**src/rtl/id_stage_pipe_if.sv**
```systemverilog
// IF->ID and ID->EXE signal bundle for id_stage_pipe.
// slave: the decode stage itself; master: the surrounding pipeline.
interface id_stage_pipe_if #(
  parameter int WORD_LEN     = 16,
  parameter int REG_ADDR_LEN = 4,
  parameter int EXE_CMD_LEN  = 4
);
  logic                    in_valid;
  logic                    in_ready;
  logic [15:0]             instruction;
  logic [WORD_LEN-1:0]     pc_in;
  logic [REG_ADDR_LEN-1:0] src1_addr;
  logic [REG_ADDR_LEN-1:0] src2_addr;
  logic [WORD_LEN-1:0]     reg1;
  logic [WORD_LEN-1:0]     reg2;
  logic                    hazard_detected;
  logic                    flush;
  logic                    out_valid;
  logic                    out_ready;
  logic [EXE_CMD_LEN-1:0]  exe_cmd;
  logic                    wb_en;
  logic                    mem_r_en;
  logic                    mem_w_en;
  logic                    is_imm;
  logic [REG_ADDR_LEN-1:0] dest;
  logic [REG_ADDR_LEN-1:0] src1;
  logic [REG_ADDR_LEN-1:0] src2_forw;
  logic [WORD_LEN-1:0]     val1;
  logic [WORD_LEN-1:0]     val2;
  logic [WORD_LEN-1:0]     st_val;
  logic                    br_taken;
  logic [WORD_LEN-1:0]     br_target;
  logic                    illegal;

  modport slave (
    input  in_valid, instruction, pc_in, reg1, reg2, hazard_detected, flush, out_ready,
    output in_ready, src1_addr, src2_addr, out_valid, exe_cmd, wb_en, mem_r_en, mem_w_en,
           is_imm, dest, src1, src2_forw, val1, val2, st_val, br_taken, br_target, illegal
  );

  modport master (
    output in_valid, instruction, pc_in, reg1, reg2, hazard_detected, flush, out_ready,
    input  in_ready, src1_addr, src2_addr, out_valid, exe_cmd, wb_en, mem_r_en, mem_w_en,
           is_imm, dest, src1, src2_forw, val1, val2, st_val, br_taken, br_target, illegal
  );
endinterface

```
**src/rtl/id_stage_pipe.sv**
```systemverilog
// Decode stage + ID/EXE register: decodes 16-bit instructions, resolves branches in ID, squashes
// wrong-path slots. Optional write-back bypass into the read operands: define ID_WB_BYPASS_EN.
module id_stage_pipe #(
  parameter int WORD_LEN     = 16,
  parameter int REG_ADDR_LEN = 4,
  parameter int EXE_CMD_LEN  = 4,
  parameter int SQUASH_SLOTS = 1
) (
  input  logic                    clk,
  input  logic                    rst,
`ifdef ID_WB_BYPASS_EN
  input  logic                    wb_bypass_en,
  input  logic [REG_ADDR_LEN-1:0] wb_bypass_dest,
  input  logic [WORD_LEN-1:0]     wb_bypass_val,
`endif
  id_stage_pipe_if.slave          bus
);

  localparam logic [EXE_CMD_LEN-1:0] CMD_ADD = EXE_CMD_LEN'(0);
  localparam logic [EXE_CMD_LEN-1:0] CMD_SUB = EXE_CMD_LEN'(1);
  localparam logic [EXE_CMD_LEN-1:0] CMD_AND = EXE_CMD_LEN'(2);
  localparam logic [EXE_CMD_LEN-1:0] CMD_OR  = EXE_CMD_LEN'(3);
  localparam logic [EXE_CMD_LEN-1:0] CMD_SLL = EXE_CMD_LEN'(4);

  localparam logic [3:0] OP_NOP  = 4'h0;
  localparam logic [3:0] OP_ADD  = 4'h1;
  localparam logic [3:0] OP_SUB  = 4'h2;
  localparam logic [3:0] OP_AND  = 4'h3;
  localparam logic [3:0] OP_OR   = 4'h4;
  localparam logic [3:0] OP_ADDI = 4'h5;
  localparam logic [3:0] OP_LD   = 4'h6;
  localparam logic [3:0] OP_ST   = 4'h7;
  localparam logic [3:0] OP_BEZ  = 4'h8;
  localparam logic [3:0] OP_BNE  = 4'h9;
  localparam logic [3:0] OP_JMP  = 4'hA;
  localparam logic [3:0] OP_SLL  = 4'hB;

  localparam logic [1:0] SQUASH_INIT = 2'(SQUASH_SLOTS);

  logic [15:0]             instr;
  logic [3:0]              opcode;
  logic [WORD_LEN-1:0]     imm4, off8, off12;

  logic [EXE_CMD_LEN-1:0]  d_cmd;
  logic                    d_wb, d_mem_r, d_mem_w, d_imm, d_illegal;
  logic                    d_bez, d_bne, d_jmp, d_taken;
  logic [REG_ADDR_LEN-1:0] d_dest, d_rs1, d_rs2;
  logic [WORD_LEN-1:0]     d_off;
  logic [WORD_LEN-1:0]     reg1_eff, reg2_eff;

  logic [1:0]              squash_cnt;
  logic                    in_ready_int;
  logic                    accept;

  assign instr  = bus.instruction;
  assign opcode = instr[15:12];
  assign imm4   = {{(WORD_LEN-4){instr[3]}},  instr[3:0]};
  assign off8   = {{(WORD_LEN-8){instr[7]}},  instr[7:0]};
  assign off12  = {{(WORD_LEN-12){instr[11]}}, instr[11:0]};

  always_comb begin
    d_cmd     = CMD_ADD;
    d_wb      = 1'b0;
    d_mem_r   = 1'b0;
    d_mem_w   = 1'b0;
    d_imm     = 1'b0;
    d_illegal = 1'b0;
    d_bez     = 1'b0;
    d_bne     = 1'b0;
    d_jmp     = 1'b0;
    d_dest    = '0;
    d_rs1     = '0;
    d_rs2     = '0;
    d_off     = '0;
    case (opcode)
      OP_NOP: ;
      OP_ADD, OP_SUB, OP_AND, OP_OR: begin
        d_wb   = 1'b1;
        d_dest = instr[11:8];
        d_rs1  = instr[7:4];
        d_rs2  = instr[3:0];
        d_cmd  = (opcode == OP_SUB) ? CMD_SUB :
                 (opcode == OP_AND) ? CMD_AND :
                 (opcode == OP_OR)  ? CMD_OR  : CMD_ADD;
      end
      OP_ADDI, OP_LD, OP_SLL: begin
        d_wb    = 1'b1;
        d_imm   = 1'b1;
        d_mem_r = (opcode == OP_LD);
        d_cmd   = (opcode == OP_SLL) ? CMD_SLL : CMD_ADD;
        d_dest  = instr[11:8];
        d_rs1   = instr[7:4];
      end
      // Store reads its data register on port 2 so it can ride along as st_val.
      OP_ST: begin
        d_imm   = 1'b1;
        d_mem_w = 1'b1;
        d_rs1   = instr[7:4];
        d_rs2   = instr[11:8];
      end
      OP_BEZ: begin
        d_bez = 1'b1;
        d_rs1 = instr[11:8];
        d_off = off8;
      end
      OP_BNE: begin
        d_bne = 1'b1;
        d_rs1 = instr[11:8];
        d_rs2 = instr[7:4];
        d_off = imm4;
      end
      OP_JMP: begin
        d_jmp = 1'b1;
        d_off = off12;
      end
      default: d_illegal = 1'b1;
    endcase
  end

`ifdef ID_WB_BYPASS_EN
  assign reg1_eff = (wb_bypass_en && (d_rs1 != '0) && (wb_bypass_dest == d_rs1)) ? wb_bypass_val : bus.reg1;
  assign reg2_eff = (wb_bypass_en && (d_rs2 != '0) && (wb_bypass_dest == d_rs2)) ? wb_bypass_val : bus.reg2;
`else
  assign reg1_eff = bus.reg1;
  assign reg2_eff = bus.reg2;
`endif

  assign d_taken = d_jmp | (d_bez & (reg1_eff == '0)) | (d_bne & (reg1_eff != reg2_eff));

  assign bus.src1_addr = d_rs1;
  assign bus.src2_addr = d_rs2;

  // Handshake: a beat moves on a side when its valid and ready are both high at the rising edge;
  // valid never depends on ready, and a stalled ID/EXE register keeps every output stable.
  // flush wins over a same-cycle input transfer: the beat is consumed and discarded.
  assign in_ready_int = rst & ~bus.hazard_detected & (~bus.out_valid | bus.out_ready);
  assign bus.in_ready = in_ready_int;
  assign accept       = bus.in_valid & in_ready_int;

  always_ff @(posedge clk or negedge rst) begin
    if (!rst) begin
      bus.out_valid <= 1'b0;
      bus.exe_cmd   <= '0;
      bus.wb_en     <= 1'b0;
      bus.mem_r_en  <= 1'b0;
      bus.mem_w_en  <= 1'b0;
      bus.is_imm    <= 1'b0;
      bus.dest      <= '0;
      bus.src1      <= '0;
      bus.src2_forw <= '0;
      bus.val1      <= '0;
      bus.val2      <= '0;
      bus.st_val    <= '0;
      bus.br_taken  <= 1'b0;
      bus.br_target <= '0;
      bus.illegal   <= 1'b0;
      squash_cnt    <= '0;
    end else if (bus.flush) begin
      bus.out_valid <= 1'b0;
      bus.wb_en     <= 1'b0;
      bus.mem_r_en  <= 1'b0;
      bus.mem_w_en  <= 1'b0;
      bus.br_taken  <= 1'b0;
      squash_cnt    <= '0;
    end else begin
      bus.br_taken <= 1'b0;
      if (accept && (squash_cnt != 2'd0)) begin
        // Wrong-path slot: consumed from IF but never handed to EXE.
        squash_cnt    <= squash_cnt - 2'd1;
        bus.out_valid <= 1'b0;
        bus.wb_en     <= 1'b0;
        bus.mem_r_en  <= 1'b0;
        bus.mem_w_en  <= 1'b0;
      end else if (accept) begin
        bus.out_valid <= 1'b1;
        bus.exe_cmd   <= d_cmd;
        bus.wb_en     <= d_wb;
        bus.mem_r_en  <= d_mem_r;
        bus.mem_w_en  <= d_mem_w;
        bus.is_imm    <= d_imm;
        bus.dest      <= d_dest;
        bus.src1      <= d_rs1;
        bus.src2_forw <= d_imm ? '0 : d_rs2;
        bus.val1      <= reg1_eff;
        bus.val2      <= d_imm ? imm4 : reg2_eff;
        bus.st_val    <= reg2_eff;
        bus.illegal   <= d_illegal;
        if (d_taken) begin
          bus.br_taken  <= 1'b1;
          bus.br_target <= bus.pc_in + d_off;
          squash_cnt    <= SQUASH_INIT;
        end
      end else if (!bus.out_valid || bus.out_ready) begin
        bus.out_valid <= 1'b0;
        bus.wb_en     <= 1'b0;
        bus.mem_r_en  <= 1'b0;
        bus.mem_w_en  <= 1'b0;
      end
    end
  end

endmodule

```
**src/flat_wrapper.sv**
```systemverilog
// flat-port wrapper written by rule: the top's interface ports become plain ports
module id_stage_pipe_flat 
#(
  parameter int WORD_LEN     = 16,
  parameter int REG_ADDR_LEN = 4,
  parameter int EXE_CMD_LEN  = 4,
  parameter int SQUASH_SLOTS = 1
)
  (clk, rst, bus_in_valid, bus_instruction, bus_pc_in, bus_reg1, bus_reg2, bus_hazard_detected, bus_flush, bus_out_ready, bus_in_ready, bus_src1_addr, bus_src2_addr, bus_out_valid, bus_exe_cmd, bus_wb_en, bus_mem_r_en, bus_mem_w_en, bus_is_imm, bus_dest, bus_src1, bus_src2_forw, bus_val1, bus_val2, bus_st_val, bus_br_taken, bus_br_target, bus_illegal);
  id_stage_pipe_if #(.WORD_LEN(WORD_LEN), .REG_ADDR_LEN(REG_ADDR_LEN), .EXE_CMD_LEN(EXE_CMD_LEN)) bus_i ();
  input  logic clk;
  input  logic rst;
  input wire logic [$bits(bus_i.in_valid)-1:0] bus_in_valid;
  input wire logic [$bits(bus_i.instruction)-1:0] bus_instruction;
  input wire logic [$bits(bus_i.pc_in)-1:0] bus_pc_in;
  input wire logic [$bits(bus_i.reg1)-1:0] bus_reg1;
  input wire logic [$bits(bus_i.reg2)-1:0] bus_reg2;
  input wire logic [$bits(bus_i.hazard_detected)-1:0] bus_hazard_detected;
  input wire logic [$bits(bus_i.flush)-1:0] bus_flush;
  input wire logic [$bits(bus_i.out_ready)-1:0] bus_out_ready;
  output wire logic [$bits(bus_i.in_ready)-1:0] bus_in_ready;
  output wire logic [$bits(bus_i.src1_addr)-1:0] bus_src1_addr;
  output wire logic [$bits(bus_i.src2_addr)-1:0] bus_src2_addr;
  output wire logic [$bits(bus_i.out_valid)-1:0] bus_out_valid;
  output wire logic [$bits(bus_i.exe_cmd)-1:0] bus_exe_cmd;
  output wire logic [$bits(bus_i.wb_en)-1:0] bus_wb_en;
  output wire logic [$bits(bus_i.mem_r_en)-1:0] bus_mem_r_en;
  output wire logic [$bits(bus_i.mem_w_en)-1:0] bus_mem_w_en;
  output wire logic [$bits(bus_i.is_imm)-1:0] bus_is_imm;
  output wire logic [$bits(bus_i.dest)-1:0] bus_dest;
  output wire logic [$bits(bus_i.src1)-1:0] bus_src1;
  output wire logic [$bits(bus_i.src2_forw)-1:0] bus_src2_forw;
  output wire logic [$bits(bus_i.val1)-1:0] bus_val1;
  output wire logic [$bits(bus_i.val2)-1:0] bus_val2;
  output wire logic [$bits(bus_i.st_val)-1:0] bus_st_val;
  output wire logic [$bits(bus_i.br_taken)-1:0] bus_br_taken;
  output wire logic [$bits(bus_i.br_target)-1:0] bus_br_target;
  output wire logic [$bits(bus_i.illegal)-1:0] bus_illegal;
  assign bus_i.in_valid = bus_in_valid;
  assign bus_i.instruction = bus_instruction;
  assign bus_i.pc_in = bus_pc_in;
  assign bus_i.reg1 = bus_reg1;
  assign bus_i.reg2 = bus_reg2;
  assign bus_i.hazard_detected = bus_hazard_detected;
  assign bus_i.flush = bus_flush;
  assign bus_i.out_ready = bus_out_ready;
  assign bus_in_ready = bus_i.in_ready;
  assign bus_src1_addr = bus_i.src1_addr;
  assign bus_src2_addr = bus_i.src2_addr;
  assign bus_out_valid = bus_i.out_valid;
  assign bus_exe_cmd = bus_i.exe_cmd;
  assign bus_wb_en = bus_i.wb_en;
  assign bus_mem_r_en = bus_i.mem_r_en;
  assign bus_mem_w_en = bus_i.mem_w_en;
  assign bus_is_imm = bus_i.is_imm;
  assign bus_dest = bus_i.dest;
  assign bus_src1 = bus_i.src1;
  assign bus_src2_forw = bus_i.src2_forw;
  assign bus_val1 = bus_i.val1;
  assign bus_val2 = bus_i.val2;
  assign bus_st_val = bus_i.st_val;
  assign bus_br_taken = bus_i.br_taken;
  assign bus_br_target = bus_i.br_target;
  assign bus_illegal = bus_i.illegal;
  id_stage_pipe #(.WORD_LEN(WORD_LEN), .REG_ADDR_LEN(REG_ADDR_LEN), .EXE_CMD_LEN(EXE_CMD_LEN), .SQUASH_SLOTS(SQUASH_SLOTS)) u_core (.clk(clk), .rst(rst), .bus(bus_i));
endmodule
```
**config.mk**
```make
export PLATFORM = asap7
export DESIGN_NAME = id_stage_pipe_flat
export DESIGN_NICKNAME = d
export VERILOG_FILES = /design/src/rtl/id_stage_pipe_if.sv /design/src/rtl/id_stage_pipe.sv /design/src/flat_wrapper.sv
export SDC_FILE = /design/constraint.sdc
export NUM_CORES = 1
export LEC_CHECK = 0
export BUFFER_PORTS_ARGS = -buffer_cell BUFx2_ASAP7_75t_R
export CAP_MARGIN = 20
export CORE_ASPECT_RATIO = 1.25
export CORE_MARGIN = 1
export CORE_UTILIZATION = 50
export CORNER = TC
export DETAILED_ROUTE_END_ITERATION = 10
export HOLD_SLACK_MARGIN = 15.0
export PLACE_DENSITY = 0.73
export SLEW_MARGIN = 20
export SYNTH_ARGS = -nofsm -noshare
export SYNTH_HDL_FRONTEND = slang
export SYNTH_SLANG_ARGS = --single-unit
```
**constraint.sdc**
```tcl
# times in ps, capacitances in fF
create_clock -name clk -period 830 [get_ports clk]
set_clock_uncertainty 5 [all_clocks]
set_input_delay 124.5 -clock clk [delete_from_list [all_inputs] [get_ports clk]]
set_output_delay 124.5 -clock clk [all_outputs]
set_load 5 [all_outputs]
```
After elaboration in Yosys (flattened, before gate mapping)
Index checks and enable logic that the tools add are counted.
Word-level totals
  word-level logic and storage cells: 101
  output and inout bits: 96
  register bits: 89
  input bits: 70
Cells by class
  eq/ne operators: 12
  bitwise operators: 12
  add/subtract/negate cells: 2
  muxes and demuxes: 40
  reduce and logical (&&, ||, !) cells: 19
Operator list (number)
  case mux 16 bit (3 select lines): 1
  2-to-1 mux 1 bit: 25
  adder 16 bit: 1
  == test 4 x 3 -> 1 bit, second input constant: 4
  == test 4 bit, second input constant: 4
  logical NOT 16 bit: 1
  2-to-1 mux 16 bit: 1
  2-to-1 mux 4 bit: 4
  != test 16 bit: 1
  case mux 4 bit (2 select lines): 2
  case mux 4 bit (3 select lines): 1
  OR reduction 12 bit: 1
  2-to-1 mux 2 bit: 5
  == test 4 x 2 -> 1 bit, second input constant: 2
  OR reduction 4 bit: 2
  OR reduction 8 bit: 1
  OR reduction 7 bit: 1
  nonzero test 3 bit: 2
  AND 1 bit: 5
  == test 4 x 1 -> 1 bit, second input constant: 1
  logical NOT 4 bit: 1
  inverter 1 bit: 4
  AND reduction 4 bit: 1
  nonzero test 4 bit: 1
  other kinds (11): 13

Logic depth before layout (Yosys ltp)
Gate-level depths: netlist of the first run.
  depth after elaboration: 9
  mapped depth: 16
  gate-level depth less buffers: 14

Least setup slack after synthesis of the first run
OpenSTA, ideal clock, no wires.
  path kind: input port to flip-flop
  start point: input bus_instruction[12]
  end point: register u_core.bus.br_target[12] (netlist name)
  arrival time: 505.7 ps
  library setup time: 7.8 ps
  stages: 16
  setup slack: 311.6 ps
  path buffers: 2
  required time: 817.2 ps
  cells stage by stage: BUFx6f > NAND2x2 > AND3x1 > BUFx2 > NAND2x1 > INVx1 > FAx1 > INVx1 > OA22x2 > AO22x1 > AO221x1 > OA211x2 > AO21x1 > AND4x1 > OR3x1 > AO31x2
Between the ends
  longest elaborated chain between the ends: 6
  elaborated cells between the ends (all ways): 13
  classes of those cells: 1 x add/sub; 3 x eq/ne; 4 x mux; 4 x bitwise; 1 x reduce/logical
RTL lines
  from (decl): line flat_wrapper.sv:14  | input wire logic [$bits(bus_i.instruction)-1:0] bus_instruction;
  branches (longest 6 deep; another with adder 16 bit)
Several ways; the timed one is not identified.
A chain may end at the register's enable or synchronous reset.

Worst setup path after layout of the first run
  start point: input bus_instruction[12]
  end point: register u_core.bus.br_target[14] (netlist name)
Between the ends
  longest elaborated chain between the ends: 6
  elaborated cells between the ends (all ways): 13
  classes of those cells: 1 x add/sub; 3 x eq/ne; 4 x mux; 4 x bitwise; 1 x reduce/logical
RTL lines
  branches (longest 6 deep; another with adder 16 bit)
Several ways; the timed one is not identified.

==> impl_metrics.yaml, run 1 <==
placed_design:
  numPortBuffers: 164
  placed_area_sq_um: 101
  gp_congestion: 0.563
  hpwl_um: 1620
timing:
  max_freq_ghz: 1.87
  period_minus_slack_ps: 535
  rsz0062_at_grt: "false"
  hold_viol: 0
  max_slew_margin_pct: 23.3
  fin_setup_tns_ps: 0
  finalSetupViolations: 0
  slew_viol_final: 0
  finalCritPeriodShare_pct: 64.5
  tightest_slew_ps: 245
setup_path:
  critical_path_class: "primary input to register"
  cp_max_fo: 25
  worst_setup_path_end_kind: "register"
  reg2reg_depth: 7
  critPathRequiredTime_ps: 873
  crit_arrival_ps: 578
  crit_path_start_kind: "primary input"
drt:
  routed.top_layer: "M5"
  drc: 0
  via_per_inst: 6.92
  m3_length_um: 1090
  wl_m4_um: 227
  drt-initial-drc-count: 119
  drt-m2-wl_um: 653
  first_pass_iters: 3
  wirelength_um: 2060
  drt-wirelength-per-cell_um: 2.08
  drtAntennaViolNets: 0
  via_count: 6854
synth:
  synth.yosys.seq_area_share_pct: 39.3
  async_flop_share_pct: 100
  ys_warn_count: 1
  synth_area_sq_um: 84.9
  ys_ff_latch: 88
  syn_avg_cell_area_sq_um: 0.131
  synth_top_flop_cell: "DFFASRHQNx1"
  yosysUniqueCellTypes: 45
  synth_cells: 648
clocking:
  root_buffer: "BUFx4"
  path_clk_slew_ps: 28
  cts_buffer_depth: 2
  hold_buffers: 0
  cts_sinks: 88
  clkLatencyLatePin_ps: 65
  cts_made_buffers: 9
  cts-resized-gates: 0
  postCtsSetupBuffers: 0
  cts_max_level: 3
  cts_tree: "built"
cells_and_area:
  final_core_util_pct: 62.5
  syn_to_final_growth_pct: 22.3
  fillers: 992
  drive_gt1_share_pct: 40.4
  final_net_count: 950
  fin_area_sq_um: 104
  diodes: 0
global_route:
  grt_pass1_wl_um: 3190
  track_usage_pct: 11.0
  overflow: 0
  first_global_vias: 6254
  grt_max_degree: 69
power:
  leakage_nw: 74.4
  clkPwrFrac_pct: 19.9
  power_frac_seq_pct: 35.9
  pwr-share-comb_pct: 44.2
  switchingPower_mw: 0.157
  ir_drop_mv: 1.03
  sw_frac_of_total_pct: 40.3
  powerDensity_mw_per_mm2: 3770
  intPower_mw: 0.234
die:
  io_pins: 166
  die_h_um: 16.6
  start_util_pct: 51.1
  die_area_sq_um: 226
  placementRows: 53
  die_x_um: 13.7
  coreArea_sq_um: 166
outcome:
  status: "complete, no violations"
run:
  drv_cap: 0
hold_path:
  holdCritPathClass: "register to register"
  worstHoldPathCells: 1
path summary, 6_finish.rpt:
path | startpoint | to | slack (ps)
worst max-delay path | bus_instruction[12] | u_core.bus.br_target[14] | 295
worst min-delay path | u_core.bus.exe_cmd[0] | u_core.bus.exe_cmd[0] | 51
worst max register to register | u_core.bus.out_valid | u_core.bus.wb_en | 416
worst min register to register | u_core.bus.exe_cmd[0] | u_core.bus.exe_cmd[0] | 51
max in group asynchronous | rst | u_core.bus.exe_cmd[2] | 636
min in group asynchronous | rst | u_core.bus.br_target[0] | 52
worst max-delay path, stage by stage:
cell and delay, ps:
BUFx2 57, NAND2x2 22, AND3x1 44, NAND2x1 29, INVx1 17, FAx1 31
INVx1 23, OA22x2 30, AO22x1 28, AO221x1 31, OA211x2 42, AO31x2 24
AO21x1 21, XNOR2x2 29, AO21x1 18
kinds of logic (layout without fill, tap and decap cells):
group,Yosys count,after routing,synth area share (%)
XOR/XNOR,41,41,7.82
buffers and inverters,167,316,10.3
other,2,89,0.103
AO/OA/AOI/OAI,191,191,24.8
flip-flops,88,88,39.3
AND/OR/NAND/NOR,154,154,16.9
adder cells (fa/ha/maj),5,5,0.859
state kept, by name, summed over array words and instances, names as in the netlist, 2 cells and up:
signal,flops
u_core.bus.br_target,16
u_core.bus.src1,4
u_core.squash_cnt,2
u_core.bus.src2_forw,4
u_core.bus.val1,16
u_core.bus.st_val,16
u_core.bus.exe_cmd,3
u_core.bus.dest,4
u_core.bus.val2,16
per-layer routing:
layer	vias to the layer above	track usage, %
M5	0	3.26
M1	2526	-
M2	3744	22.8
M7	-	0
M3	485	23.8
M6	0	0
M4	99	3.44
cells in the final DEF (no fill, tap or decap), types with 3 or more instances in the layout:
cell type	instances
AND4x1	7
XNOR2x1	3
AO22x1	14
OR3x1	8
OR2x2	11
DFFASRHQNx1	88
AOI22x1	3
XNOR2x2	15
XOR2x2	22
OA211x2	26
BUFx4	9
AO31x2	3
AOI21x1	20
OAI22x1	3
AO32x1	19
AND3x1	26
INVx1	127
OR5x1	4
TIEHIx1	88
AND2x2	56
BUFx3	3
MAJx2	4
OA21x2	21
BUFx2	163
NOR2x1	12
OR4x1	11
NAND2x1	13
AO21x1	68
OAI21x1	6
area by class of cell:
cell class	instances	area (sq um)	share of cell area (%)
Clock buffer	11	1.30	1.25
Clock inverter	5	0.656	0.632
Inverter	130	5.76	5.55
Multi-Input combinational cell	391	42.7	41.1
Sequential cell	88	33.4	32.1
Tap cell	106	3.09	2.98
Tie cell	89	3.89	3.75
Timing Repair Buffer	170	13.1	12.6
power groups by stage:
stage | combinational [mW] | clock [mW] | sequential, mW
6_report | 0.173 | 0.0778 | 0.140
5_1_grt | 0.179 | 0.0818 | 0.142
4_1_cts | 0.172 | 0.0779 | 0.141
3_5_place_dp | 0.172 | 0 | 0.144
3_3_place_gp | 0.171 | 0 | 0.143
2_1_floorplan | 0.125 | 0 | 0.142
through the flow:
| step | power, mW | instances | hold WS (ps) | setup slack [ps] |
|---|---|---|---|---|
| finish | 0.391 | 990 | 50.9 | 295 |
| global route | 0.403 | 990 | 50.6 | 290 |
| CTS | 0.391 | 986 | 50.7 | 304 |
| detailed placement | 0.316 | 970 | 52.0 | 234 |
| global placement | 0.314 | 970 | 51.6 | 247 |
| floorplan | 0.267 | 735 | 49.8 | 312 |
cell usage after synthesis (4+ instances only):
master | instances | area (sq um)
INVx1 | 127 | 5.55
DFFASRHQNx1 | 88 | 33.4
AO21x1 | 68 | 5.95
AND2x2 | 56 | 4.90
BUFx2 | 31 | 2.26
AND3x1 | 26 | 2.27
OA211x2 | 26 | 3.03
XOR2x2 | 22 | 3.53
OA21x2 | 21 | 2.14
AOI21x1 | 20 | 2.33
AO32x1 | 19 | 2.22
XNOR2x2 | 15 | 2.41
AO22x1 | 14 | 1.84
NAND2x1 | 13 | 1.14
NOR2x1 | 12 | 1.05
OR2x2 | 11 | 0.962
OR4x1 | 11 | 1.12
OR3x1 | 8 | 0.700
AND4x1 | 7 | 0.714
OAI21x1 | 6 | 0.700
MAJx2 | 4 | 0.525
OR5x1 | 4 | 0.467
Note: power is estimated with default switching activity, not from simulation.
==> run 2, diff against run 1 <==
Settings changed: ABC_AREA set to 1, PLACE_DENSITY 0.73 to 0.76.
Clock period 830 ps to 460 ps, I/O delays scaled along.
==> run 2 against run 1 <==
Final area up 2.3%. Largest power group unchanged. Flip-flop and latch count unchanged. Worst setup slack worse by 250 ps. Sequential share of layout area down 0.73 points. Die area up 0.42%. Clock power up 79%. Via count down 8.9%. Utilization up 1.4 points. Power up 87%.
==> impl_metrics.yaml, run 2 <==
outcome:
  status: "complete, no violations"
setup_path:
  cp_max_fo: 12
  worst_setup_path_end_kind: "output pin"
  critPathRequiredTime_ps: 386
  crit_path_start_kind: "primary input"
  crit_arrival_ps: 337
  reg2reg_depth: 9
  critical_path_class: "primary input to output pin"
power:
  powerDensity_mw_per_mm2: 6870
  ir_drop_mv: 1.85
  leakage_nw: 72.3
die:
  io_pins: 166
  start_util_pct: 51.3
  placementRows: 53
  die_h_um: 16.6
  die_area_sq_um: 227
  die_x_um: 13.7
  coreArea_sq_um: 166
synth:
  synth_top_cell_area_share_pct: 39.1
  async_flop_share_pct: 100
  ys_warn_count: 1
  ys_ff_latch: 88
  synth_cells: 647
  synth_top_flop_cell: "DFFASRHQNx1"
  syn_avg_cell_area_sq_um: 0.132
  yosys.area.top_type: "DFFASRHQNx1"
  synth_most_common_cell: "INVx1"
  synth_area_sq_um: 85.3
  ys_top_cells_by_area: "DFFASRHQNx1 (39%), NOR2x1 (8.8%), AO21x1 (7.3%)"
  synth_common_cells: "INVx1 (132), DFFASRHQNx1 (88), NOR2x1 (86), AO21x1 (71), NAND2x1 (33)"
  yosysUniqueCellTypes: 40
  synth.yosys.seq_area_share_pct: 39.1
clocking:
  cts_tree: "built"
  cts_max_level: 3
  cts_buffer_depth: 2
  cts_made_buffers: 9
  root_buffer: "BUFx4"
  postCtsSetupBuffers: 0
  cts_sinks: 88
  path_clk_slew_ps: 30
  clkLatencyLatePin_ps: 66
global_route:
  grt_pass1_wl_um: 2940
  grt_max_degree: 89
  track_usage_pct: 10.1
  first_global_vias: 5930
  overflow: 0
cells_and_area:
  final_common_cell: "BUFx2"
  diodes: 0
  final_net_count: 979
  final_cell_mix: "BUFx2 (179), INVx1 (132), DFFASRHQNx1 (88), TIEHIx1 (88), NOR2x1 (86)"
  syn_to_final_growth_pct: 24.6
  drive_gt1_share_pct: 33.3
timing:
  whs_ps: 19.1
  finalSetupViolations: 0
  max_slew_margin_pct: 34.7
  hold_viol: 0
  slew_viol_final: 0
  period_minus_slack_ps: 411
  finalCritPeriodShare_pct: 89.2
  fin_setup_tns_ps: 0
  tightest_slew_ps: 209
  rsz0062_at_grt: "false"
  max_freq_ghz: 2.44
drt:
  drtAntennaViolNets: 0
  via_count: 6246
  via_per_inst: 6.13
  drc: 0
  wirelength_um: 1870
  drt-initial-drc-count: 143
  drt-wirelength-per-cell_um: 1.84
  first_pass_iters: 4
placed_design:
  hpwl_um: 1520
  gp_congestion: 0.585
  numPortBuffers: 164
run:
  drv_cap: 0
hold_path:
  worstHoldPathCells: 2
  holdCritPathClass: "primary input to register"
==> run 2: changes by cell type in the layout (fill, tap and decap cells not counted), sizes merged, moves of 8 or more <==
cell / previous run / this run
AND2: 56 / 14
OR2: 11 / 0
AND3: 26 / 7
NAND2: 15 / 39
INV: 134 / 144
AO221: 3 / 11
AO22: 14 / 4
AO32: 19 / 9
OA211: 26 / 2
NAND3: 1 / 16
BUF: 181 / 199
OAI21: 6 / 22
NOR2: 12 / 93
==> run 2: metrics by stage <==
step	cell area, sq um	power, mW	setup WS, ps	util [%]	std cells
CTS	105	0.733	52.1	63.3	1003
finish	106	0.730	49.5	64.0	1019
detailed placement	103	0.596	23.7	62.0	987
global route	106	0.754	40.2	64.0	1019
global placement	103	0.594	27.5	62.0	987
floorplan	89.1	0.503	82.5	-	734
==> run 2: cell families after synthesis <==
family / after synthesis / synth area share [%]
simple gates: 184 / 22.3
buf+inv: 166 / 9.91
compound gates: 160 / 19.6
flops: 88 / 39.1
xor+xnor: 45 / 8.55
other cells: 2 / 0.103
fa+ha+maj: 2 / 0.393
==> run 2: layout make-up <==
| class | instances | area, sq um |
|---|---|---|
| fill | 960 | 59.9 |
| multi-input combinational | 391 | 43.4 |
| sequential | 88 | 33.4 |
| timing repair buffer | 189 | 14.1 |
| inverter | 140 | 6.30 |
| tie | 89 | 3.89 |
| tap | 106 | 3.09 |
| clock buffer | 10 | 1.09 |
| clock inverter | 6 | 1.04 |
==> run 2: final timing paths <==
check / endpoint / from / slack (ps)
min: u_core.bus.dest[1] / bus_instruction[9] / 19
max reg2reg: u_core.bus.exe_cmd[2] / u_core.bus.out_valid / 55
max in group asynchronous: u_core.bus.exe_cmd[0] / rst / 345
min reg2reg: u_core.bus.is_imm / u_core.bus.is_imm / 54
min in group asynchronous: u_core.bus.br_target[15] / rst / 30
max: bus_src1_addr[1] / bus_instruction[15] / 49
==> run 2: repair_timing <==
item | CTS | global route
endpoints found under the setup margin | 0 | 0
resized for setup | 0 | 0
hold buffers | 0 | 16
hold endpoints to repair | 0 | 19
==> run 2: per-layer routing <==
layer  track usage, %  wire length [um]  vias to the layer above  part of all wire [%]
M3               20.6               938                      404                    50
M6                  0                 0                        0                     0
M2               20.9               614                     3286                    33
M4               3.58               207                      107                    11
M7                  0                 0                        -                     0
M1                  -                 -                     2449                     -
M5               4.69               110                        0                   5.9
==> run 2: critical path, cell delays in order <==
cell	delay [ps]
BUFx2	25
INVx3	11
NOR2x2	36
BUFx3	35
AO21x1	25
NOR2x1	15
INVx1	22
NOR2x1	14
INVx1	17
AO32x1	33
BUFx2	31
==> run 2: power by group <==
group / switching, mW / leakage [nW] / internal, mW / total (mW)
Combinational: 0.196 / 55.6 / 0.129 / 0.325
Sequential: 0.0265 / 14.6 / 0.240 / 0.266
Clock: 0.0879 / 2.07 / 0.0511 / 0.139
Total: 0.311 / 72.3 / 0.420 / 0.730
==> run 3, diff against run 2 <==
Settings changed: PLACE_DENSITY 0.76 to 0.73, RECOVER_POWER set to 25.
Clock period 460 ps to 380 ps, I/O delays scaled along.
==> run 3 against run 2 <==
The run now ends with max-slew violations unresolved. Clock power increased by 20%. Critical path depth unchanged. Power grew 23%. Final area grew 4.9%. Cell count is 6.2% higher. Count of clock-buffer cells in the layout stayed put. First-iteration DRC count rose by 17%. Die area stayed put. Critical endpoint is now bus_src1_addr[0].
==> impl_metrics.yaml, run 3 (same netlist as run 2, synthesis figures left out) <==
drt:
  drt-m2-wl_um: 636
  drtAntennaViolNets: 0
  via_per_inst: 6.15
  wirelength_um: 1990
  wl_m4_um: 179
  drc: 0
  drt-initial-drc-count: 167
  m3_length_um: 1040
  drt-wirelength-per-cell_um: 1.84
  via_count: 6656
  first_pass_iters: 4
timing:
  hold_viol: 0
  finalSetupViolations: 0
  rsz0062_at_grt: "false"
  max_freq_ghz: 2.74
  finalCritPeriodShare_pct: 96.2
  max_slew_margin_pct: -31.8
  slew_viol_final: 89
  period_minus_slack_ps: 366
  tightest_slew_ps: 422
die:
  die_h_um: 16.6
  die_area_sq_um: 227
  coreArea_sq_um: 166
  die_x_um: 13.7
  io_pins: 166
  start_util_pct: 51.3
  placementRows: 53
power:
  ir_drop_mv: 2.49
  powerDensity_mw_per_mm2: 8080
  total_power_mw: 0.901
  leakage_nw: 79.7
setup_path:
  reg2reg_depth: 8
  critPathRequiredTime_ps: 318
  reg2reg_slack_ps: 33
  crit_path_end: "bus_src1_addr[0]"
  r2r-end: "u_core.bus.st_val[3]"
  critical_path_class: "primary input to output pin"
  regToRegStartpoint: "u_core.bus.out_valid"
  crit_arrival_ps: 304
  crit_path_start_kind: "primary input"
  crit_path_start: "bus_instruction[13]"
  cp_max_fo: 4
  worst_setup_path_end_kind: "output pin"
placed_design:
  hpwl_um: 1620
  gp_congestion: 0.606
  numPortBuffers: 164
  place_inst: 1029
global_route:
  overflow: 0
  top_usage_layer: "M3"
  track_usage_pct: 10.8
  use_m2_pct: 20.8
  first_global_vias: 6616
  grt_pass1_wl_um: 3180
  grt_use_m4_pct: 3.08
  use_m3_pct: 23.0
  grt_max_degree: 89
clocking:
  cts_tree: "built"
  root_buffer: "BUFx4"
  path_clk_slew_ps: 29
  cts_sinks: 88
  postCtsSetupBuffers: 0
  cts_buffer_depth: 2
  cts_max_level: 3
  cts_made_buffers: 9
  clkLatencyLatePin_ps: 66
cells_and_area:
  drive_gt1_share_pct: 37.7
  seq_area_sq_um: 33.4
  final_net_count: 1042
  multiInputGateArea_sq_um: 43.4
  fin_cells: 1082
  final_core_util_pct: 67.1
  diodes: 0
  fillers: 919
  final_common_cell: "BUFx2"
  final_cell_mix: "BUFx2 (202), INVx1 (132), DFFASRHQNx1 (88), TIEHIx1 (88), NOR2x1 (85)"
  syn_to_final_growth_pct: 30.6
outcome:
  status: "finished with violations"
  violations: "max-slew violations"
hold_path:
  holdCritPathClass: "primary input to register"
run:
  drv_cap: 0
==> run 3: changes by cell type in the layout (fill, tap and decap cells not counted), sizes merged <==
cell	change
BUF	+63
==> run 3: area by class of cell <==
| type | count | area share [%] |
|---|---|---|
| well taps | 106 | 2.77 |
| repair buffers | 252 | 17.2 |
| clock buffers | 10 | 0.981 |
| clock inverters | 6 | 0.916 |
| flip-flops and latches | 88 | 29.9 |
| tie cells | 89 | 3.49 |
| inverters | 140 | 5.65 |
| multi-input cells | 391 | 39.0 |
==> run 3: how the worst min path moves through the flow <==
stage | to | cells after the start | start
after detailed placement | u_core.bus.is_imm | 1 | u_core.bus.is_imm
after global placement | u_core.bus.is_imm | 1 | u_core.bus.is_imm
after floorplan | u_core.bus.br_taken | 0 | rst
after CTS | u_core.bus.br_target[13] | 2 | rst
final | u_core.bus.st_val[15] | 3 | bus_reg2[15]
after global routing | u_core.bus.st_val[13] | 3 | bus_reg2[13]
==> run 3: worst max-delay path: stages <==
cell	delay [ps]
BUFx2	28
NOR2x2	25
INVx1	16
AND3x1	25
AO21x1	20
NOR2x1	15
INVx1	15
NOR2x1	14
INVx1	18
AO32x1	34
BUFx2	32
==> run 3: routing by layer <==
layer  share of wire [%]  vias up
M1                     -     2577
M2                    32     3507
M3                    52      442
M4                   9.0      130
M5                   6.8        0
M6                     0        0
M7                     0        -
==> run 3: timing repair <==
item,CTS,global route
setup endpoints to repair,0,4
gates resized for setup,0,1
hold buffers,36,1
endpoints found under the hold margin,46,17
==> run 3: report_power, final <==
group / internal, mW / total, mW / switching [mW]
clock network: 0.0615 / 0.167 / 0.106
registers: 0.291 / 0.323 / 0.0325
logic: 0.167 / 0.410 / 0.243
==> run 3: through the flow <==
step | setup slack, ps | cell area (sq um) | setup TNS, ps | hold WS (ps)
floorplan | 14.5 | 89.1 | 0 | 30.8
global placement | -13.9 | 107 | -84.4 | 54.3
detailed placement | -23.2 | 107 | -160 | 56.7
CTS | 8.56 | 111 | 0 | 15.3
global route | 5.81 | 111 | 0 | 18.3
finish | 14.4 | 111 | 0 | 22.8
